### src/rtl/reduction_arbiter.sv
// Round-robin controller for a shared bitwise reduction engine: grants one requester,
// folds its multi-word payload into an accumulator and returns word + reduced bit.
module reduction_arbiter #(
    parameter int NUM_REQ    = 4,
    parameter int DATA_WIDTH = 8,
    parameter int LEN_WIDTH  = 4
) (
    input  logic                            clk,
    input  logic                            rst_n,
    input  logic [NUM_REQ-1:0]              req,
    input  logic [2*NUM_REQ-1:0]            req_op,
    input  logic [LEN_WIDTH*NUM_REQ-1:0]    req_len,
    output logic [NUM_REQ-1:0]              gnt,
    input  logic [DATA_WIDTH*NUM_REQ-1:0]   in_data,
    input  logic [NUM_REQ-1:0]              in_valid,
    output logic [NUM_REQ-1:0]              in_ready,
    output logic                            res_valid,
    input  logic                            res_ready,
    output logic [$clog2(NUM_REQ)-1:0]      res_id,
    output logic [DATA_WIDTH-1:0]           res_word,
    output logic                            res_bit,
    output logic [1:0]                      dbg_state_o
);
    localparam int IDW = $clog2(NUM_REQ);

    // Handshakes: a word moves on in_valid[i] && in_ready[i]; a result moves on
    // res_valid && res_ready. Valid never drops and payload never changes until accepted.
    typedef enum logic [1:0] {S_IDLE = 2'd0, S_BUSY = 2'd1, S_DONE = 2'd2} state_t;

    state_t                 state_q, state_d;
    logic [IDW-1:0]         rr_ptr_q, rr_ptr_d;
    logic [IDW-1:0]         winner_q, winner_d;
    logic [1:0]             op_q, op_d;
    logic [LEN_WIDTH-1:0]   len_q, len_d;
    logic [LEN_WIDTH-1:0]   cnt_q, cnt_d;
    logic [DATA_WIDTH-1:0]  acc_q, acc_d;
    logic [NUM_REQ-1:0]     gnt_q, gnt_d;
    logic [NUM_REQ-1:0]     in_ready_q, in_ready_d;
    logic                   res_valid_q, res_valid_d;
    logic [IDW-1:0]         res_id_q, res_id_d;
    logic [DATA_WIDTH-1:0]  res_word_q, res_word_d;
    logic                   res_bit_q, res_bit_d;

    logic [DATA_WIDTH-1:0]  data_a [NUM_REQ];
    logic [1:0]             op_a   [NUM_REQ];
    logic [LEN_WIDTH-1:0]   len_a  [NUM_REQ];
    logic                   found;
    logic [IDW-1:0]         pick_idx;
    logic [IDW-1:0]         cand;
    logic                   fire;
    logic                   last_word;
    logic [DATA_WIDTH-1:0]  acc_next;

    function automatic logic red_bit(input logic [DATA_WIDTH-1:0] v, input logic [1:0] op);
        case (op)
            2'b00:   red_bit = &v;
            2'b01:   red_bit = |v;
            2'b10:   red_bit = ^v;
            default: red_bit = ~^v;
        endcase
    endfunction

    always_comb begin
        for (int i = 0; i < NUM_REQ; i++) begin
            data_a[i] = in_data[i*DATA_WIDTH +: DATA_WIDTH];
            op_a[i]   = req_op[2*i +: 2];
            len_a[i]  = req_len[i*LEN_WIDTH +: LEN_WIDTH];
        end
    end

    // First set request at or above rr_ptr, wrapping around.
    always_comb begin
        found    = 1'b0;
        pick_idx = '0;
        cand     = '0;
        for (int i = 0; i < NUM_REQ; i++) begin
            cand = IDW'((int'(rr_ptr_q) + i) % NUM_REQ);
            if (!found && req[cand]) begin
                found    = 1'b1;
                pick_idx = cand;
            end
        end
    end

    assign fire      = in_ready_q[winner_q] & in_valid[winner_q];
    assign last_word = (cnt_q == len_q);

    // XNOR accumulates like XOR; only the final reduced bit differs.
    always_comb begin
        acc_next = data_a[winner_q];
        if (cnt_q != '0) begin
            case (op_q)
                2'b00:   acc_next = acc_q & data_a[winner_q];
                2'b01:   acc_next = acc_q | data_a[winner_q];
                default: acc_next = acc_q ^ data_a[winner_q];
            endcase
        end
    end

    always_ff @(posedge clk or negedge rst_n) begin
        if (!rst_n) begin
            state_q     <= S_IDLE;
            rr_ptr_q    <= '0;
            winner_q    <= '0;
            op_q        <= '0;
            len_q       <= '0;
            cnt_q       <= '0;
            acc_q       <= '0;
            gnt_q       <= '0;
            in_ready_q  <= '0;
            res_valid_q <= 1'b0;
            res_id_q    <= '0;
            res_word_q  <= '0;
            res_bit_q   <= 1'b0;
        end else begin
            state_q     <= state_d;
            rr_ptr_q    <= rr_ptr_d;
            winner_q    <= winner_d;
            op_q        <= op_d;
            len_q       <= len_d;
            cnt_q       <= cnt_d;
            acc_q       <= acc_d;
            gnt_q       <= gnt_d;
            in_ready_q  <= in_ready_d;
            res_valid_q <= res_valid_d;
            res_id_q    <= res_id_d;
            res_word_q  <= res_word_d;
            res_bit_q   <= res_bit_d;
        end
    end

    always_comb begin
        state_d = state_q;
        case (state_q)
            S_IDLE:  if (found) state_d = S_BUSY;
            S_BUSY:  if (fire && last_word) state_d = S_DONE;
            S_DONE:  if (res_valid_q && res_ready) state_d = S_IDLE;
            default: state_d = S_IDLE;
        endcase
    end

    always_comb begin
        rr_ptr_d    = rr_ptr_q;
        winner_d    = winner_q;
        op_d        = op_q;
        len_d       = len_q;
        cnt_d       = cnt_q;
        acc_d       = acc_q;
        gnt_d       = gnt_q;
        in_ready_d  = in_ready_q;
        res_valid_d = res_valid_q;
        res_id_d    = res_id_q;
        res_word_d  = res_word_q;
        res_bit_d   = res_bit_q;
        case (state_q)
            S_IDLE: begin
                if (found) begin
                    winner_d   = pick_idx;
                    op_d       = op_a[pick_idx];
                    len_d      = len_a[pick_idx];
                    cnt_d      = '0;
                    gnt_d      = NUM_REQ'(1) << pick_idx;
                    in_ready_d = NUM_REQ'(1) << pick_idx;
                    rr_ptr_d   = (pick_idx == IDW'(NUM_REQ-1)) ? '0 : pick_idx + IDW'(1);
                end
            end
            S_BUSY: begin
                if (fire) begin
                    acc_d = acc_next;
                    if (last_word) begin
                        in_ready_d  = '0;
                        res_valid_d = 1'b1;
                        res_id_d    = winner_q;
                        res_word_d  = acc_next;
                        res_bit_d   = red_bit(acc_next, op_q);
                    end else begin
                        cnt_d = cnt_q + LEN_WIDTH'(1);
                    end
                end
            end
            S_DONE: begin
                if (res_valid_q && res_ready) begin
                    gnt_d       = '0;
                    res_valid_d = 1'b0;
                end
            end
            default: ;
        endcase
    end

    assign gnt         = gnt_q;
    assign in_ready    = in_ready_q;
    assign res_valid   = res_valid_q;
    assign res_id      = res_id_q;
    assign res_word    = res_word_q;
    assign res_bit     = res_bit_q;
    assign dbg_state_o = state_q;

endmodule

### config.mk
export PLATFORM = ihp-sg13g2
export DESIGN_NAME = reduction_arbiter
export DESIGN_NICKNAME = d
export VERILOG_FILES = /design/src/rtl/reduction_arbiter.sv
export SDC_FILE = /design/constraint.sdc
export NUM_CORES = 1
export LEC_CHECK = 0
export ABC_AREA = 1
export BUFFER_PORTS_ARGS = -buffer_cell sg13g2_buf_4
export CAP_MARGIN = 25
export CORE_UTILIZATION = 54
export CTS_CLUSTER_SIZE = 5
export DETAILED_ROUTE_END_ITERATION = 6
export PLACE_DENSITY_LB_ADDON = 0.08
export REMOVE_ABC_BUFFERS = 1
export SLEW_MARGIN = 40
export SYNTH_ARGS = -nofsm -noshare
export SYNTH_HDL_FRONTEND = slang
export SYNTH_SLANG_ARGS = --single-unit
export TNS_END_PERCENT = 50
### constraint.sdc
create_clock -name clk -period 2.47 [get_ports clk]
set_clock_uncertainty 0.2 [all_clocks]
set_input_delay 0.494 -clock clk [delete_from_list [all_inputs] [get_ports clk]]
set_output_delay 0.494 -clock clk [all_outputs]
set_load 0.01 [all_outputs]
==> impl_metrics.yaml, run 1 <==
place:
  io_buffers: 88
  dp_hpwl_um: 10000
  dp.cells: 517
  place.gp.congestion: 0.566
min_path:
  hp-start: "res_id[0]$_DFFE_PN0P_"
  min_path_type: "reg -> reg"
  whs_endpoint: "res_id[0]$_DFFE_PN0P_"
  min_path_cells: 2
worst_setup_path:
  crit_buf_inv: 2
  required_ps: 2370
  cp_slowest_cell: "buf_1"
  arrival_ps: 2060
  r2r_start: "winner_q[1]$_DFFE_PN0P_"
  cpPeakStageDelay_ps: 240
  critPathMaxFanout: 8
  cp_cell_sequence: "inv_1 -> buf_1 -> nand3_1 -> nand3_1 -> nand2_1 -> nand3_1 -> nand2_1 -> xnor2_1 -> xnor2_1 -> nand2_1 -> a21oi_1 -> nor2b_1 -> a21oi_1"
  reg2reg_to: "res_bit$_DFFE_PN0P_"
  worstSetupPathType: "reg -> reg"
  critical_path.startpoint_type: "register"
  r2r_cells: 13
  path_delay_family: "simple AND/OR/NAND/NOR gates"
  r2r_slack_ps: 310
  end_kind: "register"
  cp-startpoint: "winner_q[1]$_DFFE_PN0P_"
synthesis:
  synth_ff_type: "dfrbpq_1"
  ys_ff_latch: 44
  ys_warn_count: 1
  synth_most_common_cell: "nand2_1"
  syn_area_mm2: 0.00531
  synth_top_area_share_pct: 40.6
  ys_seq_area_share_pct: 40.6
  yosys-top-cells-area: "dfrbpq_1 41%, nand2_1 14%, nand3_1 6.8%"
  syn-instance-count: 413
  yosys.area.top_type: "dfrbpq_1"
  synth_cell_types: 24
  synth_commonest_cells: "104 x nand2_1, 44 x dfrbpq_1, 44 x inv_1"
  avgSynthCellArea_um2: 12.9
final_layout:
  fin_nets: 595
  instances_no_fill: 530
  regArea_mm2: 0.00216
  num_antenna_cells: 0
  drive_gt1_share_pct: 19.4
  n_fill_cell: 454
  multi_input_area_mm2: 0.00272
  syn2layout_area_growth_pct: 27.8
global_route:
  grt_max_degree: 9
  grt_pass1_vias: 3069
  antenna_found_initial: 0
  grt_first_pass_wirelength_um: 19500
  overflow: 0
  track_usage_pct: 9.47
clocking:
  htreeDepth: 3
  clock-sinks: 44
  cts_setup_buffers: 0
  clkLatencyLatePin_ps: 220
  root_buffer: "buf_4"
  cts-buffers-inserted: 9
  cts_resized: 0
  cts_hold_buf: 0
  cts_tree: "done"
  cts_buffer_depth: 2
  path_clk_slew_ps: 50
floorplanning:
  nWellTaps: 0
  fp-row-count: 25
  die_w_um: 134
  die_area_mm2: 0.0180
  top_level_ports: 89
  fp.dieH_um: 134
  core_mm2: 0.00930
  start_util_pct: 57.1
routing:
  vias: 3115
  post_drt_wl_per_cell_um: 22.8
  finalWirelength_um: 12100
  first_iter_violations: 228
  wl_metal2_um: 6860
  via_per_inst: 5.88
  ant_nets: 0
  wl_metal3_um: 4880
  wl_metal4_um: 351
  drt_first_pass_iters: 4
  drc: 0
timing:
  finalSetupTns_ps: 0
  slew_headroom_pct: 87.6
  hold_viol: 0
  slew_viol_final: 0
  setup_viol: 0
  fmax_mhz: 464
  min_period_ps: 2160
  fin_crit_sh_pct: 87.3
  fanout_violations: 0
  rsz0062_at_grt: "false"
  worst_slew_pin_slew_ps: 311
  timing.hold.ws_ps: 109
status:
  status: "complete, no violations"
job:
  max_cap_violations: 0
==> layout make-up <==
class | count | area share, %
sequential | 44 | 31.8
clock buffer | 9 | 1.93
timing repair buffer | 117 | 22.0
clock inverter | 4 | 0.321
inverter | 46 | 3.85
multi-input combinational | 310 | 40.1
==> worst min-delay path, cell delays in order (launching register included) <==
cell and delay, ps:
dfrbpq_1 180, nor2_1 60, a21oi_1 30
==> flip-flops by register name, indices dropped and copies added, names as in the netlist <==
signal,flops
rr_ptr_q,2
in_ready,4
op_q,2
winner_q,2
cnt_q,4
res_id,2
len_q,4
res_word,8
acc_q,8
gnt,4
res_bit,1
res_valid,1
dbg_state_o,2
==> worst max-delay path by stage <==
stage,to,cells past startpoint
after floorplan,res_bit$_DFFE_PN0P_,9
after global placement,op_q[0]$_DFFE_PN0P_,14
after detailed placement,op_q[0]$_DFFE_PN0P_,14
after CTS,res_bit$_DFFE_PN0P_,13
after global routing,res_bit$_DFFE_PN0P_,14
final,res_bit$_DFFE_PN0P_,13
==> kinds of logic after synthesis <==
family | count (synthesis) | synth area share (%)
simple gates | 218 | 33.4
compound gates | 81 | 14.9
buf+inv | 59 | 8.07
flops | 44 | 40.6
xor+xnor | 11 | 3.01
==> routing by layer <==
| metal | global-route usage (%) | share of wire (%) | up-vias |
|---|---|---|---|
| Metal5 | 0 | 0 | - |
| Metal4 | 0 | 2.9 | 0 |
| Metal3 | 13.4 | 40 | 76 |
| Metal2 | 26.0 | 57 | 1411 |
| Metal1 | - | - | 1628 |
==> metrics by stage <==
step	util (%)	setup slack, ps	instance area [um2]
after floorplan	-	149	5140
after global placement	71.3	382	6630
after detailed placement	71.3	307	6630
after CTS	73.0	350	6780
after global routing	73.0	92.9	6780
final	73.0	314	6780
==> layout by cell type (no fill, tap or decap), drive strengths merged <==
cell type | synthesis | layout
buf | 13 | 126
nor2 | 28 | 28
nand2 | 104 | 104
a21oi | 26 | 26
nand3 | 40 | 40
nor3 | 6 | 6
nor2b | 12 | 12
dfrbpq | 44 | 44
xor2 | 3 | 3
nand3b | 1 | 1
inv | 46 | 50
nand4 | 8 | 8
a21o | 3 | 3
xnor2 | 8 | 8
and2 | 9 | 9
o21ai | 37 | 37
a22oi | 10 | 10
nor4 | 1 | 1
nand2b | 9 | 9
a221oi | 5 | 5
Power of run 1 is not shown: default switching activity piles up to over one toggle a cycle in this logic, so the estimate is an artifact.
==> run 2, diff against run 1 <==
Settings changed: GPL_TIMING_DRIVEN set to 0.
==> impl_metrics.yaml, run 2 (synthesized netlist as in run 1, its figures left out) <==
global_route:
  grt_max_degree: 9
  antenna_found_initial: 0
  track_usage_pct: 9.92
  grt_first_pass_wirelength_um: 20100
  overflow: 0
  grt_pass1_vias: 3079
place:
  dpl_worst_slack_ps: -223
  io_buffers: 88
  dp_hpwl_um: 10500
  place.gp.congestion: 0.574
  dp.cells: 520
final_layout:
  drive_gt1_share_pct: 20.7
  n_fill_cell: 458
  utilization_pct: 73.8
  final_cell_mix: "104 x nand2_1, 98 x buf_4, 47 x inv_1"
  fin_nets: 602
  syn2layout_area_growth_pct: 29.2
  final_common_cell: "nand2_1"
  num_antenna_cells: 0
  regArea_mm2: 0.00216
  multi_input_area_mm2: 0.00273
  instances_no_fill: 537
timing:
  min_period_ps: 2310
  slew_viol_final: 0
  worst_slew_pin_slew_ps: 348
  fin_crit_sh_pct: 93.6
  hold_viol: 0
  slew_headroom_pct: 86.1
  fmax_mhz: 432
  finalSetupTns_ps: 0
  fanout_violations: 0
  worst_slack_ps: 157
  setup_viol: 0
job:
  max_cap_violations: 0
floorplanning:
  fp.dieH_um: 134
  start_util_pct: 57.1
  nWellTaps: 0
  top_level_ports: 89
  core_mm2: 0.00930
  die_w_um: 134
  die_area_mm2: 0.0180
  fp-row-count: 25
routing:
  first_iter_violations: 272
  via_per_inst: 5.93
  finalWirelength_um: 12700
  drc: 0
  ant_nets: 0
  drt_first_pass_iters: 4
  vias: 3182
  post_drt_wl_per_cell_um: 23.7
worst_setup_path:
  cp-startpoint: "winner_q[1]$_DFFE_PN0P_"
  critPathMaxFanout: 8
  crit_top_cell: "buf_2"
  required_ps: 2370
  critical_path.startpoint_type: "register"
  r2r_start: "winner_q[1]$_DFFE_PN0P_"
  cpPeakStageDelay_ps: 220
  r2r_cells: 16
  cp-endpoint: "cnt_q[1]$_DFFE_PN0P_"
  worstSetupPathType: "reg -> reg"
  end_kind: "register"
  cp_slowest_cell: "dfrbpq_1"
  cp_cell_sequence: "buf_2 -> inv_2 -> buf_4 -> nand3_1 -> and2_1 -> a22oi_1 -> o21ai_1 -> nor3_2 -> inv_1 -> nor3_2 -> inv_4 -> buf_2 -> a22oi_1 -> buf_2 -> nor2_1 -> a21oi_1"
  reg2reg_to: "cnt_q[1]$_DFFE_PN0P_"
  arrival_ps: 2210
  r2r_slack_ps: 160
clocking:
  path_clk_slew_ps: 50
  cts_tree: "done"
  cts-buffers-inserted: 9
  cts_buffer_depth: 2
  root_buffer: "buf_4"
  htreeDepth: 3
  clkLatencyLatePin_ps: 230
  cts_hold_buf: 0
  clock-sinks: 44
min_path:
  min_path_type: "reg -> reg"
  min_path_cells: 2
status:
  status: "complete, no violations"
run 2: cell count changes in the layout (fill, tap and decap cells not counted):
cell	before	now
inv_1	48	47
buf_4	97	98
buf_2	2	7
inv_2	0	1
a21oi_1	26	25
a21oi_2	0	1
buf_1	27	28
run 2: how the worst min path moves through the flow:
stage	from	end	slack [ps]
2_1_floorplan	acc_q[4]$_DFFE_PN0P_	acc_q[4]$_DFFE_PN0P_	80
3_3_place_gp	gnt[0]$_DFFE_PN0P_	gnt[0]$_DFFE_PN0P_	90
3_5_place_dp	res_id[0]$_DFFE_PN0P_	res_id[0]$_DFFE_PN0P_	100
4_1_cts	res_id[0]$_DFFE_PN0P_	res_id[0]$_DFFE_PN0P_	110
5_1_grt	gnt[3]$_DFFE_PN0P_	gnt[3]$_DFFE_PN0P_	130
6_report	gnt[0]$_DFFE_PN0P_	gnt[0]$_DFFE_PN0P_	110
run 2: area by class of cell:
class / instances / share of cell area (%)
Sequential cell: 44 / 31.4
Clock buffer: 9 / 1.90
Multi-Input combinational cell: 310 / 39.8
Timing Repair Buffer: 124 / 22.7
Clock inverter: 4 / 0.317
Inverter: 46 / 3.84
run 2: metrics by stage:
stage | instance area, um2 | hold WS (ps)
finish | 6860 | 111
global route | 6860 | 130
CTS | 6830 | 110
detailed placement | 6650 | 95.5
global placement | 6420 | 92.8
floorplan | 5140 | 79.2
run 2: worst max-delay path, delay by kind of cell (launching register included):
family                 cells  cell delay (ps)
flip-flops                 1              220
buffers and inverters      7              790
AO/OA/AOI/OAI              4              510
AND/OR/NAND/NOR            5              490
run 2: what timing repair did:
action	4_1_cts	5_1_grt
gates resized for setup	4	6
endpoints found under the setup margin	22	23
setup buffers	2	3
pin swaps	1	1
run 2: routing by layer:
layer | GRT usage (%) | vias to the layer above | routed length (um)
Metal5 | 0 | - | 0
Metal4 | 0 | 0 | 564
Metal3 | 13.8 | 90 | 5130
Metal2 | 27.5 | 1445 | 7020
Metal1 | - | 1647 | -
Power of run 2 is left out for the same reason.
==> run 3, diff against run 2 <==
Settings changed: CORE_UTILIZATION 54 to 40.
==> impl_metrics.yaml, run 3 (synthesized netlist as in run 1, its figures left out) <==
final_layout:
  final_common_cell: "nand2_1"
  fin_nets: 600
  drive_gt1_share_pct: 20.9
  syn2layout_area_growth_pct: 29.2
  num_antenna_cells: 0
  finalInstanceArea_mm2: 0.00686
  final_cell_mix: "104 x nand2_1, 101 x buf_4, 48 x inv_1"
routing:
  ant_nets: 0
  first_iter_violations: 199
  post_drt_wl_per_cell_um: 24.7
  vias: 3101
  via_per_inst: 5.80
  finalWirelength_um: 13200
  drc: 0
  drt_first_pass_iters: 4
clocking:
  clock-sinks: 44
  htreeDepth: 3
  clkLatencyLatePin_ps: 230
  cts-buffers-inserted: 9
  path_clk_slew_ps: 50
  cts_hold_buf: 0
  cts_tree: "done"
  root_buffer: "buf_4"
  cts_buffer_depth: 2
timing:
  fmax_mhz: 456
  worst_slack_ps: 278
  slew_viol_final: 0
  finalSetupTns_ps: 0
  hold_viol: 0
  worst_slew_pin_slew_ps: 399
  setup_viol: 0
  rsz0062_at_grt: "false"
  fanout_violations: 0
  fin_crit_sh_pct: 88.7
  min_period_ps: 2190
  timing.hold.ws_ps: 108
  slew_headroom_pct: 84.1
floorplanning:
  nWellTaps: 0
  die_area_mm2: 0.0226
  top_level_ports: 89
  core_mm2: 0.0130
  die_w_um: 150
  fp-row-count: 30
  fp.dieH_um: 150
  start_util_pct: 40.8
worst_setup_path:
  critical_path.startpoint_type: "register"
  end_kind: "register"
  r2r_cells: 16
  arrival_ps: 2100
  worstSetupPathType: "reg -> reg"
  critPathMaxFanout: 8
  required_ps: 2380
place:
  dpl_worst_slack_ps: -304
  place.gp.congestion: 0.581
  dp_hpwl_um: 10700
  io_buffers: 88
  placed_area_mm2: 0.00664
min_path:
  min_path_type: "reg -> reg"
  min_path_cells: 2
global_route:
  grt_pass1_vias: 3175
  grt_max_degree: 9
  grt_first_pass_wirelength_um: 20700
  overflow: 0
  track_usage_pct: 8.23
  antenna_found_initial: 0
status:
  status: "complete, no violations"
job:
  max_cap_violations: 0
==> run 3: worst max-delay path, stage by stage (launching register included) <==
cell and delay [ps]:
dfrbpq_2 250, buf_4 150, inv_4 50, buf_2 140, buf_2 150, a22oi_1 90
buf_2 120, o21ai_1 70, nor3_2 90, inv_1 60, nor3_2 160, inv_4 80
buf_4 110, a22oi_1 130, buf_1 110, nand2b_1 70, o21ai_1 50
==> run 3: final timing paths <==
kind                       slack [ps]                     from                      end
hold reg to reg                   110  res_word[3]$_DFFE_PN0P_  res_word[3]$_DFFE_PN0P_
min in group asynchronous         400                    rst_n  res_word[1]$_DFFE_PN0P_
setup / recovery                  280  winner_q[0]$_DFFE_PN0P_     cnt_q[0]$_DFFE_PN0P_
setup reg to reg                  280  winner_q[0]$_DFFE_PN0P_     cnt_q[0]$_DFFE_PN0P_
max in group asynchronous        1280                    rst_n  in_ready[0]$_DFFE_PN0P_
hold / removal                    110  res_word[3]$_DFFE_PN0P_  res_word[3]$_DFFE_PN0P_
==> run 3: cell type report <==
cell class / instances / area (um2)
fill: 795 / 6150
multi-input combinational: 310 / 2720
sequential: 44 / 2160
timing repair buffer: 122 / 1560
inverter: 46 / 261
clock buffer: 9 / 131
clock inverter: 4 / 21.8
==> run 3: layer usage <==
metal	part of all wire, %	global-route usage (%)	routed length, um
Metal2	52	20.4	6830
Metal3	44	13.1	5830
Metal4	4.1	0.225	542
Metal5	0	0	0
==> run 3: repair_timing <==
| item | CTS | global route |
|---|---|---|
| pin swaps | 2 | 2 |
| setup buffers | 3 | 2 |
| resized for setup | 6 | 8 |
| endpoints found under the setup margin | 30 | 10 |
==> run 3: through the flow <==
step	instances	util [%]
after floorplan	400	-
after global placement	488	49.3
after detailed placement	519	51.1
after CTS	534	52.5
after global routing	535	52.7
final	535	52.7
Power of run 3 is left out for the same reason.
